[config.mk]
export PLATFORM = asap7
export DESIGN_NAME = vga_embarcacao
export DESIGN_NICKNAME = d
export VERILOG_FILES = /design/src/rtl/vga_embarcacao.sv
export SDC_FILE = /design/constraint.sdc
export NUM_CORES = 1
export LEC_CHECK = 0
export ABC_AREA = 1
export BUFFER_PORTS_ARGS = -buffer_cell BUFx4_ASAP7_75t_R
export CORE_MARGIN = 1.5
export CORE_UTILIZATION = 30
export CORNER = TC
export DETAILED_ROUTE_END_ITERATION = 7
export GPL_TIMING_DRIVEN = 0
export SETUP_SLACK_MARGIN = 30.0
export SYNTH_ARGS = -nofsm -noshare
export SYNTH_HDL_FRONTEND = slang
export SYNTH_SLANG_ARGS = --single-unit
[constraint.sdc]
# times in ps, capacitances in fF
create_clock -name clk -period 715 [get_ports clk]
set_input_delay 71.5 -clock clk [delete_from_list [all_inputs] [get_ports clk]]
set_output_delay 71.5 -clock clk [all_outputs]
set_load 1 [all_outputs]
[src/rtl/vga_embarcacao.sv]
// Ship sprite for a battleship VGA display: draws up to TAM grid cells and
// tracks hits on them (intact, damaged/blinking, sunk).

module vga_embarcacao_celula #(
  parameter logic [9:0] LARGURA = 10'd54,
  parameter logic [9:0] ALTURA  = 10'd49,
  parameter logic [9:0] PASSO_X = 10'd62,
  parameter logic [9:0] PASSO_Y = 10'd57,
  parameter logic [9:0] ORIGEM  = 10'd16
) (
  input  logic [7:0] pos,
  input  logic [9:0] linha,
  input  logic [9:0] coluna,
  input  logic [3:0] tiro_x,
  input  logic [3:0] tiro_y,
  output logic       ativa,
  output logic       dentro,
  output logic       alvo
);
  logic [3:0] x, y;
  logic [9:0] left, down;

  assign x = pos[3:0];
  assign y = pos[7:4];
  assign ativa = (x >= 4'd1) && (x <= 4'd8) && (y >= 4'd1) && (y <= 4'd8);

  // Disabled cells may wrap here; they are masked by ativa.
  assign left = ORIGEM + ({6'd0, x} - 10'd1) * PASSO_X;
  assign down = ORIGEM + ({6'd0, y} - 10'd1) * PASSO_Y;

  assign dentro = ativa && (coluna > left) && (coluna < left + LARGURA) &&
                  (linha > down) && (linha < down + ALTURA);
  assign alvo   = ativa && (x == tiro_x) && (y == tiro_y);
endmodule

module vga_embarcacao #(
  parameter int         TAM       = 3,
  parameter logic [2:0] COR       = 3'b010,
  parameter logic [9:0] LARGURA   = 10'd54,
  parameter logic [9:0] ALTURA    = 10'd49,
  parameter logic [9:0] PASSO_X   = 10'd62,
  parameter logic [9:0] PASSO_Y   = 10'd57,
  parameter logic [9:0] ORIGEM    = 10'd16,
  parameter int         BLINK_DIV = 12_500_000
) (
  input  logic             clk,
  input  logic             rst_n,
  input  logic             areaAtiva,
  input  logic [9:0]       linha,
  input  logic [9:0]       coluna,
  input  logic             carregar,
  input  logic [8*TAM-1:0] posicoes,
  input  logic             tiro_valido,
  input  logic [3:0]       tiro_x,
  input  logic [3:0]       tiro_y,
  output logic             rgb_r,
  output logic             rgb_g,
  output logic             rgb_b,
  output logic             acerto,
  output logic             afundado
);
  localparam int CW = (BLINK_DIV > 2) ? $clog2(BLINK_DIV) : 1;

  typedef enum logic [1:0] {VAZIO, INTACTO, AVARIADO, AFUNDADO} estado_t;

  estado_t          state_q, state_d;
  logic [8*TAM-1:0] pos_q;
  logic [TAM-1:0]   hit_q, hit_d, novo;
  logic [TAM-1:0]   ativa, dentro, alvo;
  logic             acerto_d;
  logic [CW-1:0]    cnt_q;
  logic             fase_q;
  logic             sel_ok, sel_hit;
  logic [2:0]       cor_d, cor_q;

  for (genvar g = 0; g < TAM; g++) begin : g_cel
    vga_embarcacao_celula #(
      .LARGURA(LARGURA), .ALTURA(ALTURA), .PASSO_X(PASSO_X),
      .PASSO_Y(PASSO_Y), .ORIGEM(ORIGEM)
    ) u_cel (
      .pos    (pos_q[8*g +: 8]),
      .linha  (linha),
      .coluna (coluna),
      .tiro_x (tiro_x),
      .tiro_y (tiro_y),
      .ativa  (ativa[g]),
      .dentro (dentro[g]),
      .alvo   (alvo[g])
    );
  end

  assign novo = alvo & ~hit_q;

  always_comb begin
    state_d  = state_q;
    hit_d    = hit_q;
    acerto_d = 1'b0;
    if (carregar) begin
      state_d = INTACTO;
      hit_d   = '0;
    end else if (tiro_valido && (state_q == INTACTO || state_q == AVARIADO) && |novo) begin
      hit_d    = hit_q | novo;
      acerto_d = 1'b1;
      state_d  = ((hit_d & ativa) == ativa) ? AFUNDADO : AVARIADO;
    end
  end

  always_ff @(posedge clk or negedge rst_n) begin
    if (!rst_n) begin
      state_q <= VAZIO;
      hit_q   <= '0;
      pos_q   <= '0;
      acerto  <= 1'b0;
    end else begin
      state_q <= state_d;
      hit_q   <= hit_d;
      acerto  <= acerto_d;
      if (carregar) pos_q <= posicoes;
    end
  end

  assign afundado = (state_q == AFUNDADO);

  always_ff @(posedge clk or negedge rst_n) begin
    if (!rst_n) begin
      cnt_q  <= '0;
      fase_q <= 1'b0;
    end else if (cnt_q == CW'(BLINK_DIV - 1)) begin
      cnt_q  <= '0;
      fase_q <= ~fase_q;
    end else begin
      cnt_q  <= cnt_q + 1'b1;
    end
  end

  // Downward scan so the lowest-indexed overlapping cell is selected last.
  always_comb begin
    sel_ok  = 1'b0;
    sel_hit = 1'b0;
    for (int i = TAM - 1; i >= 0; i--) begin
      if (dentro[i]) begin
        sel_ok  = 1'b1;
        sel_hit = hit_q[i];
      end
    end
  end

  always_comb begin
    cor_d = 3'b000;
    if (areaAtiva && sel_ok && state_q != VAZIO) begin
      if (!sel_hit)                        cor_d = COR;
      else if (state_q == AFUNDADO)        cor_d = 3'b100;
      else if (state_q == AVARIADO && fase_q) cor_d = 3'b100;
    end
  end

  always_ff @(posedge clk or negedge rst_n) begin
    if (!rst_n) cor_q <= 3'b000;
    else        cor_q <= cor_d;
  end

  assign {rgb_r, rgb_g, rgb_b} = cor_q;
endmodule
==> reports/results.txt <==
The switching share of power is 0.496, and the largest net degree at the start of global routing is 58. The run gives 1348 as the post-layout instance count excluding filler cells. The global-route wire length before repair came out at 4370 um. The total DRC errors in the routed layout is 0, and the share of final-layout standard cells stronger than drive strength 1 is 0.247. For this run, the slowest stage of the critical path takes 79 ps. Setup violations remaining at the end of the flow were counted as 0. The repair_antennas step left the layout with diodes totalling 0. By area the synthesized netlist is led by DFFASRHQNx1_ASAP7_75t_R 18%, NAND2x1_ASAP7_75t_R 11%, NOR2x1_ASAP7_75t_R 11%, OAI21x1_ASAP7_75t_R 8.0%, XOR2x2_ASAP7_75t_R 7.4%. The tools report the critical path startpoint category as a flip-flop.

The detailed-route vias per instance is 6.62. Routability-driven placement finished with a final weighted congestion of 0.590. At the placement stage, the worst setup path has a slack of 286 ps. The number of gates resized after CTS was 0. For the violation count after the first detailed-route iteration, the log shows 134. The sum of M4 wire segment lengths after detailed routing is 157 um, and the number of cell rows is 74. The top achievable clock speed came out at 2330 MHz.

After legalization and detailed placement, the total HPWL measured 2360 um. The cell taking the most area after synthesis is DFFASRHQNx1_ASAP7_75t_R. Across the VDD grid, the largest voltage drop is 0.864 mV. Setup repair after global routing left no endpoint under its margin. TritonCTS built the clock tree.

In the layout the commonest cells are 155 x NAND2x1_ASAP7_75t_R, 154 x NOR2x1_ASAP7_75t_R, 136 x INVx1_ASAP7_75t_R. The run finished with clean final reports. Synthesis instantiated 44 different standard cells from the library.

The total overflow left after global routing is 0. The count of input and output buffers is 48. The worst hold path belongs to the class input port to asynchronous set/reset pin.

Vias after detailed routing: 8928. The tool flagged a number of max-cap violations equal to 0. For the combinational share of power, the log shows 0.645.

The filler cells instantiated in the layout total 2064. Final wirelength: 2810 um. The clock network latency to the later pin of the worst-skew pair was 64 ps; the worst clock skew was 4.28 ps. The highest fanout seen on the critical path was 10. The TritonCTS sink count was 57; the post-synthesis area per instance was 0.113 um^2. The first TritonRoute pass finished after 4 iterations. The top-level I/O count was 62; the final net count was 1252. The worst path needs 429 ps of the cycle, external delays included. The detail route stage leaves a number of antenna-violating nets equal to 0. The tools report the worst setup margin as 286 ps. The logs give 0 for the number of max-slew violations in the final report and 1080 for the synthesized instance count. Wire segments on M3 add up to 1410 um in the final route. The run gives 0 as the total of hold buffers inserted after clock tree synthesis. The critical path goes through BUFx4f -> INVx1 -> OAI21x1 -> OAI21x1 -> NAND2x1 -> NAND2x1 -> NOR2x1 -> INVx1 -> AOI21x1 -> NOR2x1 -> NAND2x2 -> NOR3x1 -> NOR2x1 -> AOI21x1 -> NAND2x1 -> NOR2x2. In the final routing, the length of wire on M2 measures 1150 um. For this design the ratio of total power to cell area is 3060 nW/um^2. The die is 23.1 um wide. The area overhead of the layout relative to synthesis is 11.2%. The die covers 536 um^2.

The per-cell routed wire length was 2.09 um. The clock network power share is 0.183. The leading cell type in the layout, fill and taps excluded was NAND2x1_ASAP7_75t_R.

The global-route usage over all layers was 0.0638; the number of synthesis warnings was 1. Internal power comes to 0.209 mW. The clock-pin slew on the worst setup and hold paths is 24 ps. The sort of element at the end of the critical path is a flip-flop. Cell count after placement: 1332. The final hold violation count was 0; the share of flip-flops with an asynchronous set or reset was 1.00. Clock tree synthesis inserted a total of 9 buffers. The logs give 0 ps for the final sum of negative setup slack and 0 for the count of buffers added by post-CTS timing repair for setup. The total of flip-flops plus latches after synthesis was 57. The tools report the count of H-tree levels built during CTS as 3. Among all stages on the critical path, the largest delay is contributed by DFFASRHQNx1_ASAP7_75t_R.

The tools report the final worst hold slack as 28.6 ps. The worst slew slack as a fraction of its limit is 0.500, and the power spent charging and discharging nets is 0.205 mW. The sequential share of power was 0.172.

The core region is 401 um^2. For the initial standard-cell utilization of the core, the log shows 0.303. The area share of the largest cell type after synthesis is 0.177.

Measured along the y axis, the die boundary spans 23.1 um. The analysis attributes to cell leakage a power of 93.8 nW. The post-synthesis cell area is 122 um^2. Clock tree synthesis selected as its root buffer the cell BUFx4_ASAP7_75t_R. For the fraction of the yosys area taken by sequential cells, the log shows 0.177.

The number of global-route vias before repair came out at 8469. Data on the critical path is required at its endpoint by 762 ps. Measured slew at the worst slew-check pin: 160 ps. The fraction of the cycle the final worst path needs was 0.600; the maximum clock path buffer count was 2.

The critical path is of the flip-flop to flip-flop type. At the worst endpoint, the arrival time is 475 ps. The most used flip-flop cell after synthesis is DFFASRHQNx1_ASAP7_75t_R.
[worst max-delay path, delay by kind of cell (launching register included)]
kind | cells | cell delay, ps
AOI/OAI and AO/OA | 4 | 99
buffers and inverters | 3 | 78
DFF | 1 | 79
and+or+nand+nor | 9 | 150
[cell type report]
cell class / instances / area, um^2 / share of cell area
multi-input cells: 822 / 88.4 / 0.653
flip-flops and latches: 57 / 21.6 / 0.160
inverters: 150 / 6.88 / 0.0508
repair buffers: 48 / 4.90 / 0.0362
plain buffers: 49 / 4.74 / 0.0350
well taps: 148 / 4.32 / 0.0319
tie cells: 58 / 2.54 / 0.0187
clock buffers: 10 / 1.12 / 0.00829
clock inverters: 6 / 0.802 / 0.00592
[synthesized netlist by cell type (5+ instances only)]
cell type	n
DFFASRHQNx1_ASAP7_75t_R	57
AO22x1_ASAP7_75t_R	6
AND5x1_ASAP7_75t_R	5
BUFx6f_ASAP7_75t_R	9
BUFx3_ASAP7_75t_R	7
MAJx2_ASAP7_75t_R	5
XOR2x2_ASAP7_75t_R	56
INVx2_ASAP7_75t_R	7
OR4x1_ASAP7_75t_R	5
OR2x2_ASAP7_75t_R	7
AOI21x1_ASAP7_75t_R	75
NOR2x2_ASAP7_75t_R	5
XNOR2x2_ASAP7_75t_R	15
NAND2x1_ASAP7_75t_R	155
OAI21x1_ASAP7_75t_R	84
NAND3x1_ASAP7_75t_R	24
INVx3_ASAP7_75t_R	6
BUFx2_ASAP7_75t_R	27
NOR2x1_ASAP7_75t_R	154
NOR3x1_ASAP7_75t_R	14
AND3x1_ASAP7_75t_R	35
NAND2x2_ASAP7_75t_R	10
OA21x2_ASAP7_75t_R	25
INVx1_ASAP7_75t_R	136
AO21x1_ASAP7_75t_R	55
OR3x1_ASAP7_75t_R	14
AND2x2_ASAP7_75t_R	38
AOI22x1_ASAP7_75t_R	12
BUFx4f_ASAP7_75t_R	5
[path summary, 6_finish.rpt]
kind,end,from,slack [ps],cells past startpoint
setup / recovery,cor_q[1]$_DFF_PN0_,pos_q[19]$_DFFE_PN0P_,286,16
hold / removal,pos_q[21]$_DFFE_PN0P_,rst_n,29,1
setup reg to reg,cor_q[1]$_DFF_PN0_,pos_q[19]$_DFFE_PN0P_,286,16
hold reg to reg,cnt_q[0]$_DFF_PN0_,cnt_q[0]$_DFF_PN0_,54,0
max in group asynchronous,pos_q[0]$_DFFE_PN0P_,rst_n,643,1
min in group clk,pos_q[19]$_DFFE_PN0P_,posicoes[19],32,2
[power by group through the flow]
stage / Clock [mW] / Sequential (mW) / Combinational, mW
final: 0.0757 / 0.0710 / 0.267
after global placement: 0 / 0.0729 / 0.266
after CTS: 0.0775 / 0.0710 / 0.268
after detailed placement: 0 / 0.0730 / 0.268
after global routing: 0.0810 / 0.0713 / 0.281
after floorplan: 0 / 0.0726 / 0.234
[flip-flops by register name (all words and copies together), names as in the netlist]
name / count
cnt_q: 24
acerto: 1
cor_q: 2
fase_q: 1
hit_q: 3
pos_q: 24
state_q: 2
[through the flow]
stage / instance area (um^2) / power (mW) / utilization
after floorplan: 124 / 0.306 / -
after global placement: 133 / 0.339 / 0.332
after detailed placement: 133 / 0.341 / 0.332
after CTS: 135 / 0.417 / 0.337
after global routing: 135 / 0.433 / 0.337
final: 135 / 0.414 / 0.337
[kinds of logic (layout without fill, tap and decap cells)]
| family | Yosys count | in the layout | synth area share |
|---|---|---|---|
| other | 2 | 58 | 0.000718 |
| flip-flops | 57 | 57 | 0.177 |
| adder cells (fa/ha/maj) | 5 | 5 | 0.00539 |
| XOR/XNOR | 75 | 75 | 0.0993 |
| buffers and inverters | 199 | 263 | 0.0954 |
| AO/OA/AOI/OAI | 265 | 265 | 0.243 |
| AND/OR/NAND/NOR | 477 | 477 | 0.379 |
[per-layer routing]
metal | share of wire | track usage | vias up
M1 | - | - | 3632
M2 | 0.41 | 0.147 | 4926
M3 | 0.50 | 0.134 | 314
M4 | 0.056 | 0.0113 | 56
M5 | 0.030 | 0.0154 | 0
M6 | 0 | 0 | 0
M7 | 0 | 0 | -
Power figures use the tool's default switching activity.
